This design was run with a modified .lib file in place of the original IHP SG13G2 PDK's. Gate delays, capacitances and power were changed (see the excerpt below), so these are not the results of the original IHP SG13G2. The PDK's .lef, .gds and wire RC files are unchanged.

### src/rtl/matrix_loader_pkg.sv
// rtl/matrix_loader_pkg.sv - shared sizes and FSM encoding for matrix_loader
`ifndef CLOG2
`define CLOG2(x) $clog2(x)
`endif

package matrix_loader_pkg;
  localparam int N     = 4;
  localparam int M     = 3;
  localparam int L     = 8;
  localparam int K     = 16;
  localparam int W     = `CLOG2(M);
  localparam int NW    = N * W;
  localparam int KB    = K / N;
  localparam int WORDS = L * K / N;
  localparam int AW    = `CLOG2(WORDS);
  localparam int SBW   = `CLOG2(KB + 1);
  localparam int EW    = (N > 1) ? `CLOG2(N) : 1;
  localparam int BW    = (KB > 1) ? `CLOG2(KB) : 1;
  localparam int RW    = (L > 1) ? `CLOG2(L) : 1;

  typedef enum logic [2:0] {IDLE, LOAD, FLUSH, KICK, WAIT} state_t;
endpackage

### src/rtl/matrix_loader_elem_packer.sv
// rtl/matrix_loader_elem_packer.sv - shifts W-bit elements into an N*W word, slot 0 in the low bits
module matrix_loader_elem_packer
  import matrix_loader_pkg::*;
(
  input  logic          clk,
  input  logic          rst,
  input  logic          accept,
  input  logic          last_slot,
  input  logic [W-1:0]  elem_data,
  output logic [NW-1:0] word,
  output logic          word_valid
);

  logic [NW-1:0] shift_q;
  logic [NW-1:0] shift_next;

  // New elements enter at the top so the first element of a word ends up in slot 0
  assign shift_next = {elem_data, shift_q[NW-1:W]};

  always_ff @(posedge clk or negedge rst) begin
    if (!rst) begin
      shift_q    <= '0;
      word       <= '0;
      word_valid <= 1'b0;
    end else begin
      word_valid <= accept && last_slot;
      if (accept) begin
        shift_q <= shift_next;
        if (last_slot) begin
          word <= shift_next;
        end
      end
    end
  end

endmodule

### src/rtl/matrix_loader.sv
// rtl/matrix_loader.sv - loads an LxK GF(M) matrix into the phase buffer and runs phase once
// Optional RANGE_CHECK_EN: out-of-field elements fail the load instead of starting phase.
module matrix_loader
  import matrix_loader_pkg::*;
(
  input  logic           clk,
  input  logic           rst,
  input  logic           load_start,
  input  logic           last_phase,
  input  logic [W-1:0]   in_data,
  input  logic           in_valid,
  output logic           in_ready,
  output logic           wr_en,
  output logic [AW-1:0]  wr_addr,
  output logic [NW-1:0]  data_out,
  output logic           phase_start,
  output logic [SBW-1:0] start_block,
  output logic           phase_last,
  input  logic           phase_done,
  input  logic           phase_fail,
  output logic           busy,
  output logic           done,
  output logic           fail
);

  state_t        state;
  state_t        state_next;
  logic [EW-1:0] elem;
  logic [BW-1:0] blk;
  logic [RW-1:0] row;
  logic [AW-1:0] next_addr;
  logic          accept;
  logic          last_slot;
  logic          blk_last;
  logic          row_last;
  logic          last_accept;
  logic          load_go;
  logic          done_next;
  logic          fail_next;
  logic          range_err;

  assign in_ready    = (state == LOAD);
  assign accept      = in_valid && in_ready;
  assign load_go     = (state == IDLE) && load_start;
  assign last_slot   = (elem == EW'(N - 1));
  assign blk_last    = (blk == BW'(KB - 1));
  assign row_last    = (row == RW'(L - 1));
  assign last_accept = accept && last_slot && blk_last && row_last;
  assign phase_start = (state == KICK);
  assign busy        = (state != IDLE);
  assign start_block = '0;

  matrix_loader_elem_packer u_packer (
    .clk        (clk),
    .rst        (rst),
    .accept     (accept),
    .last_slot  (last_slot),
    .elem_data  (in_data),
    .word       (data_out),
    .word_valid (wr_en)
  );

  // next_addr steps by L across column blocks and restarts at row+1 when a row ends
  always_ff @(posedge clk or negedge rst) begin
    if (!rst) begin
      elem       <= '0;
      blk        <= '0;
      row        <= '0;
      next_addr  <= '0;
      wr_addr    <= '0;
      phase_last <= 1'b0;
    end else if (load_go) begin
      elem       <= '0;
      blk        <= '0;
      row        <= '0;
      next_addr  <= '0;
      phase_last <= last_phase;
    end else if (accept) begin
      elem <= last_slot ? '0 : elem + EW'(1);
      if (last_slot) begin
        wr_addr <= next_addr;
        if (blk_last) begin
          blk       <= '0;
          row       <= row_last ? '0 : row + RW'(1);
          next_addr <= AW'(row) + AW'(1);
        end else begin
          blk       <= blk + BW'(1);
          next_addr <= next_addr + AW'(L);
        end
      end
    end
  end

`ifdef RANGE_CHECK_EN
  always_ff @(posedge clk or negedge rst) begin
    if (!rst) begin
      range_err <= 1'b0;
    end else if (load_go) begin
      range_err <= 1'b0;
    end else if (accept && (int'(in_data) >= M)) begin
      range_err <= 1'b1;
    end
  end
`else
  assign range_err = 1'b0;
`endif

  always_comb begin
    state_next = state;
    done_next  = 1'b0;
    fail_next  = 1'b0;
    case (state)
      IDLE:  if (load_start) state_next = LOAD;
      LOAD:  if (last_accept) state_next = FLUSH;
      FLUSH: begin
        if (range_err) begin
          fail_next  = 1'b1;
          state_next = IDLE;
        end else begin
          state_next = KICK;
        end
      end
      KICK:  state_next = WAIT;
      WAIT: begin
        if (phase_fail) begin
          fail_next  = 1'b1;
          state_next = IDLE;
        end else if (phase_done) begin
          done_next  = 1'b1;
          state_next = IDLE;
        end
      end
      default: state_next = IDLE;
    endcase
  end

  always_ff @(posedge clk or negedge rst) begin
    if (!rst) begin
      state <= IDLE;
      done  <= 1'b0;
      fail  <= 1'b0;
    end else begin
      state <= state_next;
      done  <= done_next;
      fail  <= fail_next;
    end
  end

endmodule

### config.mk
export PLATFORM = ihp-sg13g2
export DESIGN_NAME = matrix_loader
export DESIGN_NICKNAME = d
export VERILOG_FILES = /design/src/rtl/matrix_loader_pkg.sv /design/src/rtl/matrix_loader_elem_packer.sv /design/src/rtl/matrix_loader.sv
export SDC_FILE = /design/constraint.sdc
export NUM_CORES = 1
export LEC_CHECK = 0
export ABC_AREA = 1
export BUFFER_PORTS_ARGS = -buffer_cell sg13g2_buf_2
export CAP_MARGIN = 25
export CORE_UTILIZATION = 55
export DETAILED_ROUTE_END_ITERATION = 6
export LIB_FILES = /design/modified/sg13g2_stdcell_typ_1p20V_25C.lib
export PLACE_DENSITY = 0.86
export SETUP_SLACK_MARGIN = 0.5
export SYNTH_ARGS = -nofsm -noshare
export SYNTH_HDL_FRONTEND = slang
export SYNTH_SLANG_ARGS = --single-unit
export TNS_END_PERCENT = 1
### constraint.sdc
create_clock -name clk -period 4.58 [get_ports clk]
set_clock_uncertainty 0.2 [all_clocks]
set_input_delay 0.458 -clock clk [delete_from_list [all_inputs] [get_ports clk]]
set_output_delay 0.458 -clock clk [all_outputs]
set_load 0.01 [all_outputs]
### ihp-sg13g2_excerpts/config.mk
# Excerpt of ihp-sg13g2/config.mk
# The design's config.mk overrides what is set with ?=.
export DONT_USE_CELLS += \
sg13g2_lgcp_1 \
sg13g2_sighold \
sg13g2_slgcp_1 \
sg13g2_dfrbp_2
export IO_PLACER_V ?= Metal2
export IO_PLACER_H ?= Metal3
export MIN_ROUTING_LAYER    ?= Metal2
export MAX_ROUTING_LAYER    ?= Metal5
### ihp-sg13g2_excerpts/tech.lef
# Excerpt of ihp-sg13g2/lef/sg13g2_tech.lef
LAYER Metal2
  TYPE ROUTING ;
  DIRECTION VERTICAL ;
  PITCH 0.48 ;
  WIDTH 0.20 ;
END Metal2
LAYER Metal3
  TYPE ROUTING ;
  DIRECTION HORIZONTAL ;
  PITCH 0.42 ;
  WIDTH 0.20 ;
END Metal3
LAYER Metal4
  TYPE ROUTING ;
  DIRECTION VERTICAL ;
  PITCH 0.48 ;
  WIDTH 0.20 ;
END Metal4
LAYER Metal5
  TYPE ROUTING ;
  DIRECTION HORIZONTAL ;
  PITCH 0.42 ;
  WIDTH 0.20 ;
END Metal5
# Excerpt of ihp-sg13g2/lef/sg13g2_stdcell.lef
SITE CoreSite
  CLASS CORE ;
  SIZE 0.48 BY 3.78 ;
END CoreSite
### ihp-sg13g2_excerpts/setRC.tcl
# Excerpt of ihp-sg13g2/setRC.tcl
# kohm/um and pF/um, for estimates until the routed wires are extracted.
set_layer_rc -layer Metal2 -resistance 2.53519E-03 -capacitance 1.69121E-04
set_layer_rc -layer Metal3 -resistance 1.54329E-03 -capacitance 1.82832E-04
set_layer_rc -layer Metal4 -resistance 6.31424E-04 -capacitance 1.66454E-04
set_layer_rc -layer Metal5 -resistance 6.84051E-04 -capacitance 8.57431E-05
set_wire_rc -signal -resistance 2.07259E-03 -capacitance 1.73072E-04
set_wire_rc -clock -resistance 2.48603E-03 -capacitance 1.44812E-04
### ihp-sg13g2_excerpts/modified/cells.lib
/* modified .lib (not the original values) */
/* Excerpt of the modified library that the flow read. Cells: for some kinds of gate, the type with
   the most total area after synthesis of run 1. Some cells of the worst setup path after layout of
   run 1 are included. Some of that path's arcs have their delay table, with only the index points
   near the path's slews and loads. Where several tables fit an arc's edges, the slowest sets its
   delay; tables that set no delay on this path are left out. The other tables are samples, cut to
   their first index points. Everything else is left out. */
/* /design/modified/sg13g2_stdcell_typ_1p20V_25C.lib (modified) */
library (sg13g2_stdcell_typ_1p20V_25C) {
  delay_model : table_lookup;
  capacitive_load_unit (1,pf);
  leakage_power_unit : "1pW";
  time_unit : "1ns";
  voltage_unit : "1V";
  nom_voltage : 1.2;
  power_lut_template (POWER_7x7ds1) {
    variable_1 : input_transition_time;
    variable_2 : total_output_net_capacitance;
  }
  lu_table_template (TIMING_DELAY_7x7ds1) {
    variable_1 : input_net_transition;
    variable_2 : total_output_net_capacitance;
  }
  power_lut_template (passive_POWER_7x1ds1) {
    variable_1 : input_transition_time;
  }
  cell (sg13g2_a21oi_1) {
    area : 9.072;
    cell_leakage_power : 101.885;
    pin (Y) {
      direction : "output";
      function : "!((A1*A2)+B1)";
      max_capacitance : 0.3;
      timing () {
        related_pin : "B1";
        timing_sense : negative_unate;
        timing_type : combinational;
        when : "(A1 * !A2)";
        cell_rise (TIMING_DELAY_7x7ds1) {
          index_1 ("0.0186, 0.0966");
          index_2 ("0.001, 0.0234");
          values ( \
            "0.0849635, 0.341533", \
            "0.13723, 0.409188" \
          );
        }
      }
    }
    pin (A1) {
      direction : "input";
      capacitance : 0.00289336;
    }
    pin (A2) {
      direction : "input";
      capacitance : 0.00292751;
    }
    pin (B1) {
      direction : "input";
      capacitance : 0.00276316;
    }
  }
  cell (sg13g2_buf_1) {
    area : 7.2576;
    cell_leakage_power : 46.3331;
    pin (X) {
      direction : "output";
      function : "A";
      max_capacitance : 0.3;
      timing () {
        related_pin : "A";
        timing_sense : positive_unate;
        timing_type : combinational;
        cell_rise (TIMING_DELAY_7x7ds1) {
          index_1 ("0.174, 0.3294, 0.6408");
          index_2 ("0.0234, 0.039, 0.0648");
          values ( \
            "0.245922, 0.308654, 0.412242", \
            "0.291894, 0.354508, 0.457628", \
            "0.358572, 0.420648, 0.523637" \
          );
        }
      }
    }
    pin (A) {
      direction : "input";
      capacitance : 0.00192388;
    }
  }
  cell (sg13g2_dfrbpq_1) {
    area : 48.9888;
    cell_leakage_power : 418.623;
    pin (Q) {
      direction : "output";
      function : "IQ";
      max_capacitance : 0.3;
      timing () {
        related_pin : "CLK";
        timing_sense : non_unate;
        timing_type : rising_edge;
        cell_rise (TIMING_DELAY_7x7ds1) {
          index_1 ("0.0186, 0.0966, 0.174");
          index_2 ("0.001, 0.0234");
          values ( \
            "0.286051, 0.405447", \
            "0.354806, 0.475255", \
            "0.40178, 0.522008" \
          );
        }
      }
    }
    pin (CLK) {
      direction : "input";
      capacitance : 0.00188338;
      internal_power () {
        rise_power (passive_POWER_7x1ds1) {
          index_1 ("0.0186, 0.0966");
          values ( \
            "0.0102735, 0.00991427" \
          );
        }
      }
    }
    pin (D) {
      direction : "input";
      capacitance : 0.000965342;
    }
    pin (RESET_B) {
      direction : "input";
      capacitance : 0.00345893;
    }
    ff (IQ,IQN) {
      clear : "RESET_B'";
      clocked_on : "CLK";
      next_state : "D";
    }
  }
  cell (sg13g2_inv_1) {
    area : 5.4432;
    cell_leakage_power : 34.0217;
    pin (Y) {
      direction : "output";
      function : "!(A)";
      max_capacitance : 0.3;
      timing () {
        related_pin : "A";
        timing_sense : negative_unate;
        timing_type : combinational;
        cell_fall (TIMING_DELAY_7x7ds1) {
          index_1 ("0.0186, 0.0966, 0.174, 0.3294");
          index_2 ("0.001, 0.0234, 0.039");
          values ( \
            "0.0256501, 0.0930712, 0.137524", \
            "0.0511926, 0.152027, 0.200572", \
            "0.0650248, 0.195945, 0.253062", \
            "0.0825188, 0.261664, 0.335346" \
          );
        }
      }
    }
    pin (A) {
      direction : "input";
      capacitance : 0.00209324;
    }
  }
  cell (sg13g2_mux2_1) {
    area : 18.144;
    cell_leakage_power : 152.73;
    pin (X) {
      direction : "output";
      function : "(!S*A0)+(S*A1)";
      max_capacitance : 0.3;
      timing () {
        related_pin : "A0";
        timing_sense : positive_unate;
        timing_type : combinational;
        cell_rise (TIMING_DELAY_7x7ds1) {
          index_1 ("0.0186, 0.0966, 0.174");
          index_2 ("0.001, 0.0234");
          values ( \
            "0.102647, 0.1944", \
            "0.148788, 0.240974", \
            "0.180187, 0.273533" \
          );
        }
      }
      internal_power () {
        related_pin : "S";
        rise_power (POWER_7x7ds1) {
          index_1 ("0.0186, 0.0966, 0.174");
          index_2 ("0.001, 0.0234, 0.039");
          values ( \
            "0.0137059, 0.0142806, 0.0143222", \
            "0.013568, 0.0141136, 0.0142017", \
            "0.0135209, 0.0139595, 0.0140526" \
          );
        }
      }
    }
    pin (A0) {
      direction : "input";
      capacitance : 0.00236347;
    }
    pin (A1) {
      direction : "input";
      capacitance : 0.00245192;
    }
    pin (S) {
      direction : "input";
      capacitance : 0.00429276;
    }
  }
  cell (sg13g2_nand2_1) {
    area : 7.2576;
    cell_leakage_power : 52.8096;
    pin (Y) {
      direction : "output";
      function : "!(A*B)";
      max_capacitance : 0.3;
      internal_power () {
        related_pin : "B";
        rise_power (POWER_7x7ds1) {
          index_1 ("0.0186, 0.0966");
          index_2 ("0.001, 0.0234, 0.039");
          values ( \
            "0.00239769, 0.00257904, 0.0025487", \
            "0.00221017, 0.00241171, 0.0024181" \
          );
        }
      }
    }
    pin (A) {
      direction : "input";
      capacitance : 0.00225103;
    }
    pin (B) {
      direction : "input";
      capacitance : 0.00232293;
    }
  }
  cell (sg13g2_nand2_2) {
    area : 10.8864;
    pin (Y) {
      direction : "output";
      function : "!(A*B)";
      max_capacitance : 0.6;
      timing () {
        related_pin : "A";
        timing_sense : negative_unate;
        timing_type : combinational;
        cell_fall (TIMING_DELAY_7x7ds1) {
          index_1 ("0.0186, 0.0966");
          index_2 ("0.001, 0.0468, 0.078");
          values ( \
            "0.0513542, 0.237701, 0.360722", \
            "0.0900288, 0.314287, 0.438803" \
          );
        }
      }
    }
    pin (A) {
      direction : "input";
      capacitance : 0.00436146;
    }
    pin (B) {
      direction : "input";
      capacitance : 0.00445624;
    }
  }
  cell (sg13g2_nor2_1) {
    area : 7.2576;
    cell_leakage_power : 34.8279;
    pin (Y) {
      direction : "output";
      function : "!(A+B)";
      max_capacitance : 0.3;
    }
    pin (A) {
      direction : "input";
      capacitance : 0.00228051;
    }
    pin (B) {
      direction : "input";
      capacitance : 0.00218929;
    }
  }
  cell (sg13g2_nor2_2) {
    area : 10.8864;
    pin (Y) {
      direction : "output";
      function : "!(A+B)";
      max_capacitance : 0.3;
      timing () {
        related_pin : "B";
        timing_sense : negative_unate;
        timing_type : combinational;
        cell_rise (TIMING_DELAY_7x7ds1) {
          index_1 ("0.0186, 0.0966, 0.174");
          index_2 ("0.001, 0.0234, 0.039");
          values ( \
            "0.0528035, 0.168839, 0.246457", \
            "0.0876943, 0.226511, 0.305872", \
            "0.105648, 0.274742, 0.361123" \
          );
        }
      }
    }
    pin (A) {
      direction : "input";
      capacitance : 0.00435249;
    }
    pin (B) {
      direction : "input";
      capacitance : 0.00420324;
    }
  }
  cell (sg13g2_nor3_2) {
    area : 16.3296;
    pin (Y) {
      direction : "output";
      function : "!(A+B+C)";
      max_capacitance : 0.6;
      timing () {
        related_pin : "C";
        timing_sense : negative_unate;
        timing_type : combinational;
        cell_rise (TIMING_DELAY_7x7ds1) {
          index_1 ("0.0186, 0.0966, 0.174");
          index_2 ("0.001, 0.0468, 0.078");
          values ( \
            "0.0787064, 0.430994, 0.66429", \
            "0.118197, 0.480826, 0.715341", \
            "0.142445, 0.532862, 0.76728" \
          );
        }
      }
    }
    pin (A) {
      direction : "input";
      capacitance : 0.00431977;
    }
    pin (B) {
      direction : "input";
      capacitance : 0.00431385;
    }
    pin (C) {
      direction : "input";
      capacitance : 0.00417889;
    }
  }
  cell (sg13g2_o21ai_1) {
    area : 9.072;
    cell_leakage_power : 81.0496;
    pin (Y) {
      direction : "output";
      function : "!((A1+A2)*B1)";
      max_capacitance : 0.3;
      timing () {
        related_pin : "A1";
        timing_sense : negative_unate;
        timing_type : combinational;
        cell_rise (TIMING_DELAY_7x7ds1) {
          index_1 ("0.0186, 0.0966, 0.174");
          index_2 ("0.001, 0.0234, 0.039");
          values ( \
            "0.124994, 0.418182, 0.61894", \
            "0.178301, 0.47878, 0.680067", \
            "0.212963, 0.530641, 0.732664" \
          );
        }
      }
    }
    pin (A1) {
      direction : "input";
      capacitance : 0.0034727;
    }
    pin (A2) {
      direction : "input";
      capacitance : 0.00344082;
    }
    pin (B1) {
      direction : "input";
      capacitance : 0.00330592;
    }
  }
  cell (sg13g2_or2_1) {
    area : 9.072;
    cell_leakage_power : 86.1713;
    pin (X) {
      direction : "output";
      function : "(A+B)";
      max_capacitance : 0.3;
      timing () {
        related_pin : "A";
        timing_sense : positive_unate;
        timing_type : combinational;
        cell_rise (TIMING_DELAY_7x7ds1) {
          index_1 ("0.0186, 0.0966");
          index_2 ("0.001, 0.0234");
          values ( \
            "0.0749677, 0.162714", \
            "0.124395, 0.212837" \
          );
        }
      }
    }
    pin (A) {
      direction : "input";
      capacitance : 0.00237;
    }
    pin (B) {
      direction : "input";
      capacitance : 0.00220524;
    }
  }
  cell (sg13g2_tielo) {
    area : 7.2576;
    cell_leakage_power : 39.3366;
    pin (L_LO) {
      direction : "output";
      function : "0";
    }
  }
  cell (sg13g2_xnor2_1) {
    area : 14.5152;
    cell_leakage_power : 157.761;
    pin (Y) {
      direction : "output";
      function : "!(A^B)";
      max_capacitance : 0.3;
      timing () {
        related_pin : "A";
        timing_sense : non_unate;
        timing_type : combinational;
        cell_rise (TIMING_DELAY_7x7ds1) {
          index_1 ("0.0186, 0.0966, 0.174");
          index_2 ("0.001, 0.0234, 0.039");
          values ( \
            "0.0598357, 0.205057, 0.303982", \
            "0.0901316, 0.240441, 0.339767", \
            "0.108952, 0.271004, 0.371187" \
          );
        }
      }
    }
    pin (A) {
      direction : "input";
      capacitance : 0.00455365;
    }
    pin (B) {
      direction : "input";
      capacitance : 0.00412153;
    }
  }
}
(results with the modified .lib)
# The excerpt's cells in the synthesized netlist of run 1
# cell_type count area_um2
set synth_cell_usage {}
lappend synth_cell_usage {dfrbpq_1 38 1861.6}
lappend synth_cell_usage {mux2_1 12 217.7}
lappend synth_cell_usage {nand2_1 22 159.7}
lappend synth_cell_usage {nor2_1 16 116.1}
lappend synth_cell_usage {inv_1 19 103.4}
lappend synth_cell_usage {a21oi_1 9 81.6}
lappend synth_cell_usage {o21ai_1 6 54.4}
lappend synth_cell_usage {buf_1 5 36.3}
lappend synth_cell_usage {nand2_2 3 32.7}
lappend synth_cell_usage {nor2_2 3 32.7}
lappend synth_cell_usage {nor3_2 2 32.7}
lappend synth_cell_usage {or2_1 2 18.1}
lappend synth_cell_usage {xnor2_1 1 14.5}
lappend synth_cell_usage {tielo 1 7.3}
lappend synth_cell_usage {{types not in the excerpt (10)} 24 241.3}
lappend synth_cell_usage {{all cells} 163 3010.1}

# Worst setup path after layout of run 1, arc by arc
# With extracted wires. A load is pins plus wire; the timer also models wire resistance, so a delay can differ from the table's value at that load.
dict set report layout_path_start {
  kind {flip-flop to flip-flop}
  launch_clock_arrival_ns 0.3074
}
# cell_type arc edges wire_delay_in_ns input_slew_ns load_cap_pF cell_delay_ns
set layout_arcs {}
lappend layout_arcs {dfrbpq_1 {CLK -> Q} {rise -> rise} 0.0000 0.0533 0.0183 0.4089}
lappend layout_arcs {inv_1 {A -> Y} {rise -> fall} 0.0002 0.1498 0.0046 0.0801}
lappend layout_arcs {nor2_2 {B -> Y} {fall -> rise} 0.0000 0.0546 0.0054 0.0936}
lappend layout_arcs {nand2_2 {A -> Y} {rise -> fall} 0.0000 0.0870 0.0093 0.1250}
lappend layout_arcs {nor3_2 {C -> Y} {fall -> rise} 0.0001 0.0920 0.0404 0.4270}
lappend layout_arcs {buf_1 {A -> X} {rise -> rise} 0.0006 0.4806 0.0396 0.3887}
lappend layout_arcs {buf_1 {A -> X} {rise -> rise} 0.0005 0.2423 0.0318 0.2995}
lappend layout_arcs {nor2_1 {B -> Y} {rise -> fall} 0.0006 0.1961 0.0038 0.1183}
lappend layout_arcs {a21oi_1 {B1 -> Y} {fall -> rise} 0.0000 0.0833 0.0038 0.1623}
dict set report layout_path_end {
  arrival_time_ns 2.4131
  required_time_ns 4.4213
  slack_ns 2.0082
}

(results with the modified .lib)
==> results of run 1 <==
routing by layer:
layer   part of all wire, %  vias to the layer above
Metal3                   40                       10
Metal1                    -                      626
Metal2                   59                      491
Metal4                 0.93                        0
Metal5                    0                        -
critical path, cell delays in order (launching register included):
cell and delay [ps]:
dfrbpq_1 410, inv_1 80, nor2_2 90, nand2_2 120, nor3_2 430, buf_1 390, buf_1 300, nor2_1 120
a21oi_1 160
layout make-up:
type	count	area [µm²]	share of cell area [%]
Clock buffer	11	145	4.26
Inverter	20	111	3.24
Multi-Input combinational cell	96	953	27.9
Sequential cell	38	1860	54.6
Tie cell	3	21.8	0.638
Timing Repair Buffer	37	319	9.36
per-stage QoR:
| stage | total power, mW | area, µm² | setup WS [ps] | std cells |
|---|---|---|---|---|
| floorplan | 0.760 | 3020 | 2820 | 165 |
| global placement | 0.834 | 3270 | 2160 | 194 |
| detailed placement | 0.855 | 3270 | 2060 | 194 |
| CTS | 0.980 | 3410 | 2020 | 205 |
| global route | 1.03 | 3410 | 1760 | 205 |
| finish | 0.971 | 3410 | 2010 | 205 |
report_power, final:
| group | internal [mW] | switching, mW |
|---|---|---|
| Combinational | 0.126 | 0.118 |
| Clock | 0.0678 | 0.0570 |
| Sequential | 0.561 | 0.0414 |
| Total | 0.755 | 0.216 |
cells in the mapped netlist:
library cell	count
nor2_2	3
o21ai_1	6
buf_1	5
a21oi_1	9
tielo	1
mux2_1	12
xor2_1	1
nor3_1	3
nand2_1	22
nand4_1	1
nor2b_1	2
buf_2	2
or2_1	2
xnor2_1	1
nor3_2	2
nand3_1	11
nand2_2	3
dfrbpq_1	38
inv_2	1
nand2b_1	1
buf_8	1
nor2_1	16
nand3b_1	1
inv_1	19
kinds of logic after synthesis:
kind of cell           after synthesis  share of synthesized area (%)
multiplexers                        12                           7.23
XOR/XNOR                             2                          0.964
flip-flops                          38                           61.8
AND/OR/NAND/NOR                     67                           18.9
other                                1                          0.241
AO/OA/AOI/OAI                       15                           4.52
buffers and inverters               28                           6.27
worst min-delay path by stage:
stage,from,end,slack (ps),cells after the start
after floorplan,elem[1]$_DFFE_PN0P_,elem[1]$_DFFE_PN0P_,290,2
after global placement,u_packer.shift_q[2]$_DFFE_PN0P_,u_packer.word[0]$_DFFE_PN0P_,310,1
after detailed placement,wr_addr[0]$_DFFE_PN0P_,wr_addr[0]$_DFFE_PN0P_,320,1
after CTS,phase_fail,done$_DFF_PN0_,150,2
after global routing,phase_fail,done$_DFF_PN0_,140,2
final,phase_fail,done$_DFF_PN0_,160,2
registers in the layout, summed over array words and instances (netlist names):
signal               cells
phase_last               1
row                      3
blk                      2
u_packer.word_valid      1
u_packer.shift_q         6
wr_addr                  5
next_addr                5
done                     1
state                    3
fail                     1
u_packer.word            8
elem                     2
==> results.yml, run 1 <==
critical_path:
  crit-reg2reg-launch: "state[0]$_DFFE_PN0P_"
  critical_path.endpoint: "u_packer.word[6]$_DFFE_PN0P_"
  critical_path_peak_fanout: 8
  reg2reg_setup_slack_ps: 2010
  worst-r2r-cell-count: 8
  endpoint_kind_of_the_worst_setup_timing_path: "flip-flop"
  timing.critical_path.from: "state[0]$_DFFE_PN0P_"
  timing.critical_path.from_type: "flip-flop"
  worstSetupPathType: "flip-flop to flip-flop"
  critPathArrivalTime_ps: 2410
  cp.required_ps: 4420
  r2r-end: "u_packer.word[6]$_DFFE_PN0P_"
floorplan:
  height_of_the_chip_um: 109
  die-area_um2: 11900
  floorplan.initialDensity_pct: 57.1
  fp-row-count: 19
  fp.coreArea_um2: 5270
  die_x_um: 109
  taps: 0
  pin_count: 32
drt:
  wire_per_inst_um: 23.5
  drt-initial-drc-count: 82
  wl_metal3_um: 1930
  metal2Wirelength_um: 2840
  dr.pass1.iters: 4
  dr_wl_metal4_um: 45
  antenna_violating_nets_post_route: 0
  drcViolationCount: 0
  routed_wire_length_um: 4820
  route.vias.total: 1127
  via_per_inst: 5.50
cells_and_area:
  final_layout_size_suffix_gt1_share_pct: 22.4
  syn_to_final_growth_pct: 13.3
  layout.core_utilization_pct: 64.7
  antenna_cells: 0
  final_common_cell: "dfrbpq_1"
  num-nets-final: 214
  mostFrequentLayoutCells: "dfrbpq_1 (38), buf_2 (28), nand2_1 (22)"
  layout.filler_cells: 258
grt:
  grtUsageTotal_pct: 6.12
  global_route.overflow_total: 0
  grt_pass1_vias: 1262
  grt_antenna_before_repair: 0
  grt_first_pass_wirelength_um: 8080
  grt_max_degree: 9
  metal4_grt_util_pct: 0
  grt_use_metal2_pct: 17.7
  gr-max-usage-layer: "Metal2"
  use_metal3_pct: 8.11
clocking:
  cts_hold_repair.buffers: 0
  later_pin_clock_latency_in_the_skew_report_ps: 310
  cts_tree: "built"
  cts_root_buffer: "buf_4"
  cts.repair_timing.setup_buffer_count: 0
  worst_case_clock_buffer_depth: 2
  cts_max_level: 3
  cts_inserted_buffers: 9
  cts_sinks: 38
  clkTransAtPathRegs_ps: 50
  resized_after_cts: 0
yosys:
  synth_area_leader_cell: "dfrbpq_1"
  syn_avg_cell_area_um2: 18.5
  synthDistinctLibCells: 24
  syn-instance-count: 163
  mappedNetlistArea_um2: 3010
  synth_sequential_area_ratio_pct: 61.8
  synth_top_area_share_pct: 61.8
  number_of_warning_messages_in_the_yosys_log: 1
  ys_ff_latch: 38
  netlist_top_cells_area: "dfrbpq_1 (62%), mux2_1 (7.2%), nand2_1 (5.3%)"
placed_design:
  place_congestion: 0.497
  post-dp-hpwl_um: 3830
  port_buffers: 28
power_and_ir_drop:
  vdd_ir_drop_max_uv: 1140
  static-leakage-power_nw: 90.6
  pwrdens_nw_per_um2: 285
timing:
  finalHoldWorstSlack_ps: 155
  worstMarginPinSlew_ps: 561
  rsz0062_at_grt: "no"
  final.min_clock_period_ps: 2570
  final-setup-viol-count: 0
  layout_worst_path_cycle_share_pct: 56.2
  max_clock_freq_mhz: 389
  drv_fanout: 0
  hold_violations: 0
  slew-limit-headroom_pct: 77.6
  report.final.slew_viol_count: 0
  finalSetupTns_ps: 0
worst_hold_path:
  type_of_the_tightest_min_delay_check: "primary input to flip-flop"
outcome:
  status: "finished clean"
run:
  cap_violations: 0
(Power assumes the default switching activity.)
==> inputs of run 2 (changes only) <==
CORE_UTILIZATION = 54   (was 55)
PLACE_DENSITY = 0.85   (was 0.86)
clock period = 2.4 ns   (was 4.58 ns; I/O delays follow)
(results with the modified .lib)
==> results.yml, run 2 (synthesis results as in run 1) <==
placed_design:
  place_congestion: 0.486
  placement.setup.worst_slack_ps: 190
  post-dp-hpwl_um: 3660
  numPlacedInstances: 199
  port_buffers: 28
  detailed_place.area_um2: 3300
clocking:
  cts_max_level: 3
  cts_sinks: 38
  cts_root_buffer: "buf_4"
  worst_case_clock_buffer_depth: 2
  later_pin_clock_latency_in_the_skew_report_ps: 320
  clkTransAtPathRegs_ps: 60
  cts_tree: "built"
  cts_inserted_buffers: 9
timing:
  hold_violations: 0
  final.min_clock_period_ps: 2020
  rsz0062_at_grt: "yes"
  final-setup-viol-count: 0
  worstMarginPinSlew_ps: 277
  finalSetupTns_ps: 0
  report.final.slew_viol_count: 0
  slew-limit-headroom_pct: 89.0
  layout_worst_path_cycle_share_pct: 84.1
  drv_fanout: 0
  post-route-worst-setup-slack_ps: 381
  max_clock_freq_mhz: 495
cells_and_area:
  layout.core_utilization_pct: 68.9
  postLayoutCellArea_um2: 3680
  layout.filler_cells: 214
  antenna_cells: 0
  largest_reg_flops: 8
  registers_with_the_most_flip_flops: "u_packer.word (8), u_packer.shift_q (6)"
  syn_to_final_growth_pct: 22.3
  mostFrequentLayoutCells: "buf_2 (36), dfrbpq_1 (35), buf_1 (22)"
  count_of_placed_standard_cells_in_the_final_layout_fillers_left_out: 229
  final_layout_size_suffix_gt1_share_pct: 27.9
  biggest_register: "u_packer.word"
  num-nets-final: 238
  final_common_cell: "buf_2"
power_and_ir_drop:
  seq_power_share_pct: 59.6
  static-leakage-power_nw: 89.5
  power.switching_fraction_pct: 23.5
  internal_power_contribution_mw: 1.48
  switchingPower_uw: 455
  portion_of_total_power_attributed_to_combinational_logic_pct: 27.7
  pwrdens_nw_per_um2: 527
  vdd_ir_drop_max_uv: 3780
  power_share_of_the_clock_group_pct: 12.6
critical_path:
  endpoint_kind_of_the_worst_setup_timing_path: "flip-flop"
  worstSetupPathType: "flip-flop to flip-flop"
  critPathArrivalTime_ps: 1930
  critical_path_peak_fanout: 5
  timing.critical_path.from_type: "flip-flop"
  cp.required_ps: 2310
floorplan:
  taps: 0
  die_x_um: 110
  pin_count: 32
  height_of_the_chip_um: 110
  fp-row-count: 19
  floorplan.initialDensity_pct: 56.3
  fp.coreArea_um2: 5340
  die-area_um2: 12000
drt:
  wire_per_inst_um: 24.0
  drcViolationCount: 0
  routed_wire_length_um: 5490
  via_per_inst: 5.93
  route.vias.total: 1358
  dr.pass1.iters: 4
  drt-initial-drc-count: 125
  antenna_violating_nets_post_route: 0
grt:
  grt_max_degree: 9
  grt_antenna_before_repair: 0
  global_route.overflow_total: 0
  grt_first_pass_wirelength_um: 8390
  grtUsageTotal_pct: 6.36
  grt_pass1_vias: 1296
outcome:
  status: "finished clean"
run:
  cap_violations: 0
worst_hold_path:
  type_of_the_tightest_min_delay_check: "primary input to flip-flop"
run 2: changes by cell type in the layout (fill, tap and decap cells not counted), moves of 3 or more:
cell | before | now
buf_2 | 28 | 36
buf_1 | 11 | 22
dfrbpq_2 | 0 | 3
dlygate4sd3_1 | 0 | 3
dfrbpq_1 | 38 | 35
run 2: layout make-up:
class / instances / area, µm² / share of cell area (%)
Sequential cell: 38 / 1870 / 50.7
Timing Repair Buffer: 61 / 568 / 15.4
Inverter: 20 / 112 / 3.06
Tie cell: 3 / 21.8 / 0.591
Multi-Input combinational cell: 96 / 967 / 26.3
Clock buffer: 11 / 145 / 3.94
run 2: power by group through the flow:
stage / Clock, mW / Combinational, mW / Sequential (mW)
2_1_floorplan: 0 / 0.293 / 1.16
3_3_place_gp: 0 / 0.445 / 1.15
3_5_place_dp: 0 / 0.468 / 1.16
4_1_cts: 0.249 / 0.495 / 1.15
5_1_grt: 0.273 / 0.597 / 1.17
6_report: 0.245 / 0.537 / 1.16
run 2: per-stage QoR:
step / hold slack, ps / total power [mW]
after floorplan: 148 / 1.45
after global placement: 255 / 1.59
after detailed placement: 270 / 1.63
after CTS: 19.8 / 1.89
after global routing: 18.5 / 2.04
final: 33.7 / 1.94
run 2: worst paths after layout:
| check | start | endpoint | slack [ps] | depth (start not counted) |
|---|---|---|---|---|
| setup / recovery | state[0]$_DFFE_PN0P_ | wr_addr[2]$_DFFE_PN0P_ | 380 | 8 |
| hold / removal | in_data[1] | u_packer.word[7]$_DFFE_PN0P_ | 30 | 2 |
| setup reg to reg | state[0]$_DFFE_PN0P_ | wr_addr[2]$_DFFE_PN0P_ | 380 | 8 |
| hold reg to reg | u_packer.word[4]$_DFFE_PN0P_ | u_packer.word[4]$_DFFE_PN0P_ | 340 | 1 |
| max in group asynchronous | rst | u_packer.shift_q[3]$_DFFE_PN0P_ | 1250 | 3 |
| min in group asynchronous | rst | phase_last$_DFFE_PN0P_ | 50 | 1 |
run 2: critical path: stages, from the launching register on:
cell and delay (ps):
dfrbpq_2 390, inv_2 50, nor2_2 80, nand2_2 130
nor3_2 260, buf_2 210, buf_2 130, buf_1 120
mux2_1 220
run 2: layer usage:
metal / GRT usage (%) / wire length (µm)
Metal2: 18.1 / 3010
Metal3: 8.65 / 2130
Metal4: 0 / 331
Metal5: 0 / 17
run 2: what timing repair did:
action / 4_1_cts / 5_1_grt
cloned: 0 / 0
endpoints found under the hold margin: 3 / 0
gates resized for setup: 13 / 4
endpoints found under the setup margin: 30 / 32
hold buffers: 3 / 0
setup buffers: 8 / 8
pin swaps: 3 / 5
==> inputs of run 3 (changes only) <==
ABC_AREA = 0   (was 1)
CORE_UTILIZATION = 49   (was 54)
PLACE_DENSITY = 0.81   (was 0.85)
clock period = 1.8 ns   (was 2.4 ns; I/O delays follow)
(results with the modified .lib)
==> results.yml, run 3 <==
power_and_ir_drop:
  static-leakage-power_nw: 104
  pwrdens_nw_per_um2: 698
  vdd_ir_drop_max_uv: 3350
timing:
  rsz0062_at_grt: "yes"
  final-setup-viol-count: 35
  max_clock_freq_mhz: 502
  worstMarginPinSlew_ps: 361
  drv_fanout: 0
  final.min_clock_period_ps: 1990
  post-route-worst-setup-slack_ps: -191
  finalHoldWorstSlack_ps: 54.1
  layout_worst_path_cycle_share_pct: 111
  slew-limit-headroom_pct: 85.6
  report.final.slew_viol_count: 0
  hold_violations: 0
clocking:
  cts_max_level: 3
  clkTransAtPathRegs_ps: 50
  cts_tree: "built"
  worst_case_clock_buffer_depth: 2
  cts_inserted_buffers: 9
  later_pin_clock_latency_in_the_skew_report_ps: 330
  cts_sinks: 38
  cts_root_buffer: "buf_4"
critical_path:
  worstSetupPathType: "flip-flop to flip-flop"
  worst-r2r-cell-count: 5
  timing.critical_path.from_type: "flip-flop"
  critical_path.endpoint: "next_addr[4]$_DFFE_PN0P_"
  timing.critical_path.from: "state[0]$_DFFE_PN0P_"
  r2r-end: "next_addr[4]$_DFFE_PN0P_"
  endpoint_kind_of_the_worst_setup_timing_path: "flip-flop"
  reg2reg_setup_slack_ps: -190
  crit-reg2reg-launch: "state[0]$_DFFE_PN0P_"
  critPathArrivalTime_ps: 1840
  cp.required_ps: 1650
  critical_path_peak_fanout: 8
yosys:
  ys_ff_latch: 38
  synthDistinctLibCells: 29
  synthFlopType: "dfrbpq_1"
  yosys-top-cells-count: "dfrbpq_1 (38), mux2_1 (22), nor2_1 (11)"
  synth_top_area_share_pct: 62.5
  syn_avg_cell_area_um2: 22.4
  netlist_top_cells_area: "dfrbpq_1 (62%), mux2_1 (13%), nor2_1 (2.7%)"
  mappedNetlistArea_um2: 2980
  syn-instance-count: 133
  synth_area_leader_cell: "dfrbpq_1"
  synth_sequential_area_ratio_pct: 62.5
  synth.most_common_cell: "dfrbpq_1"
  number_of_warning_messages_in_the_yosys_log: 1
grt:
  grt_antenna_before_repair: 0
  grtUsageTotal_pct: 5.73
  grt_first_pass_wirelength_um: 8000
  grt_max_degree: 9
  global_route.overflow_total: 0
  grt_pass1_vias: 1316
cells_and_area:
  antenna_cells: 0
  final_layout_size_suffix_gt1_share_pct: 29.4
  mostFrequentLayoutCells: "buf_1 (35), buf_2 (34), dfrbpq_1 (30)"
  layout.filler_cells: 270
  biggest_register: "u_packer.word"
  num-nets-final: 218
  final_common_cell: "buf_1"
  registers_with_the_most_flip_flops: "u_packer.word (8), u_packer.shift_q (6)"
  largest_reg_flops: 8
  register_area_um2: 1880
  multiInputGateArea_um2: 1030
  syn_to_final_growth_pct: 27.6
floorplan:
  fp-row-count: 20
  fp.coreArea_um2: 5840
  die_x_um: 113
  taps: 0
  floorplan.initialDensity_pct: 51.0
  pin_count: 32
  height_of_the_chip_um: 113
  die-area_um2: 12800
placed_design:
  placement.setup.worst_slack_ps: -222
  post-dp-hpwl_um: 3780
  place_congestion: 0.484
  port_buffers: 28
drt:
  via_per_inst: 5.79
  route.vias.total: 1238
  dr.pass1.iters: 4
  drcViolationCount: 0
  drt-initial-drc-count: 66
  routed_wire_length_um: 5160
  wire_per_inst_um: 24.1
  antenna_violating_nets_post_route: 0
worst_hold_path:
  type_of_the_tightest_min_delay_check: "primary input to asynchronous set/reset pin"
outcome:
  failed_checks: "negative setup slack"
  status: "finished, violations left"
run:
  cap_violations: 0
## run 3: final cells by class
cell class / instances / share of cell area [%]
sequential: 38 / 49.4
multi-input combinational: 80 / 27.0
timing repair buffer: 70 / 17.3
clock buffer: 16 / 4.77
inverter: 7 / 1.00
tie: 3 / 0.573
## run 3: through the flow
| stage | cell area (µm²) | std cells | power (mW) | TNS [ps] | util (%) |
|---|---|---|---|---|---|
| 3_3_place_gp | 3430 | 189 | 2.24 | -1400 | 58.6 |
| 3_5_place_dp | 3430 | 189 | 2.27 | -3840 | 58.6 |
| 4_1_cts | 3770 | 213 | 2.65 | -3550 | 64.5 |
| 5_1_grt | 3800 | 214 | 2.79 | -7580 | 65.1 |
| 6_report | 3800 | 214 | 2.65 | -3690 | 65.1 |
| 2_1_floorplan | 3000 | 135 | 2.02 | -965 | - |
## run 3: critical path, stage by stage, from the launching register on
cell and delay, ps:
dfrbpq_1 360, nor2b_2 210, and4_1 410, buf_8 190
nand4_1 190, o21ai_1 150
## run 3: per-layer routing
layer   wire length [µm]  vias to the layer above  GRT usage, %
Metal1                 -                      638             -
Metal2              3070                      569          15.5
Metal3              1990                       31          8.29
Metal4                99                        0             0
Metal5                 0                        -             0
## run 3: report_power, final
part | switching, mW | total [mW] | internal, mW
Combinational | 0.261 | 0.713 | 0.451
Clock | 0.162 | 0.362 | 0.200
Sequential | 0.105 | 1.58 | 1.47
Total | 0.529 | 2.65 | 2.13
## run 3: how the worst min path moves through the flow
stage | start | endpoint | slack [ps] | cells past startpoint
after floorplan | phase_fail | done$_DFF_PN0_ | 90 | 1
after global placement | phase_fail | done$_DFF_PN0_ | 210 | 2
after detailed placement | phase_fail | done$_DFF_PN0_ | 220 | 2
after CTS | rst | wr_addr[3]$_DFFE_PN0P_ | 30 | 1
after global routing | rst | wr_addr[4]$_DFFE_PN0P_ | 20 | 1
final | rst | wr_addr[4]$_DFFE_PN0P_ | 50 | 1
## run 3: cells by family after synthesis
kind of cell / after synthesis / synth area share [%]
flip-flops: 38 / 62.5
XOR/XNOR: 7 / 3.41
other: 1 / 0.244
multiplexers: 22 / 13.4
AO/OA/AOI/OAI: 11 / 4.20
buffers and inverters: 14 / 3.72
AND/OR/NAND/NOR: 40 / 12.5
## run 3: timing repair
item | in CTS | in global routing
hold endpoints to repair | 11 | 0
gates resized for setup | 11 | 7
hold buffers | 6 | 0
pin swaps | 10 | 5
setup buffers | 2 | 1
gates cloned | 0 | 0
setup endpoints to repair | 41 | 48
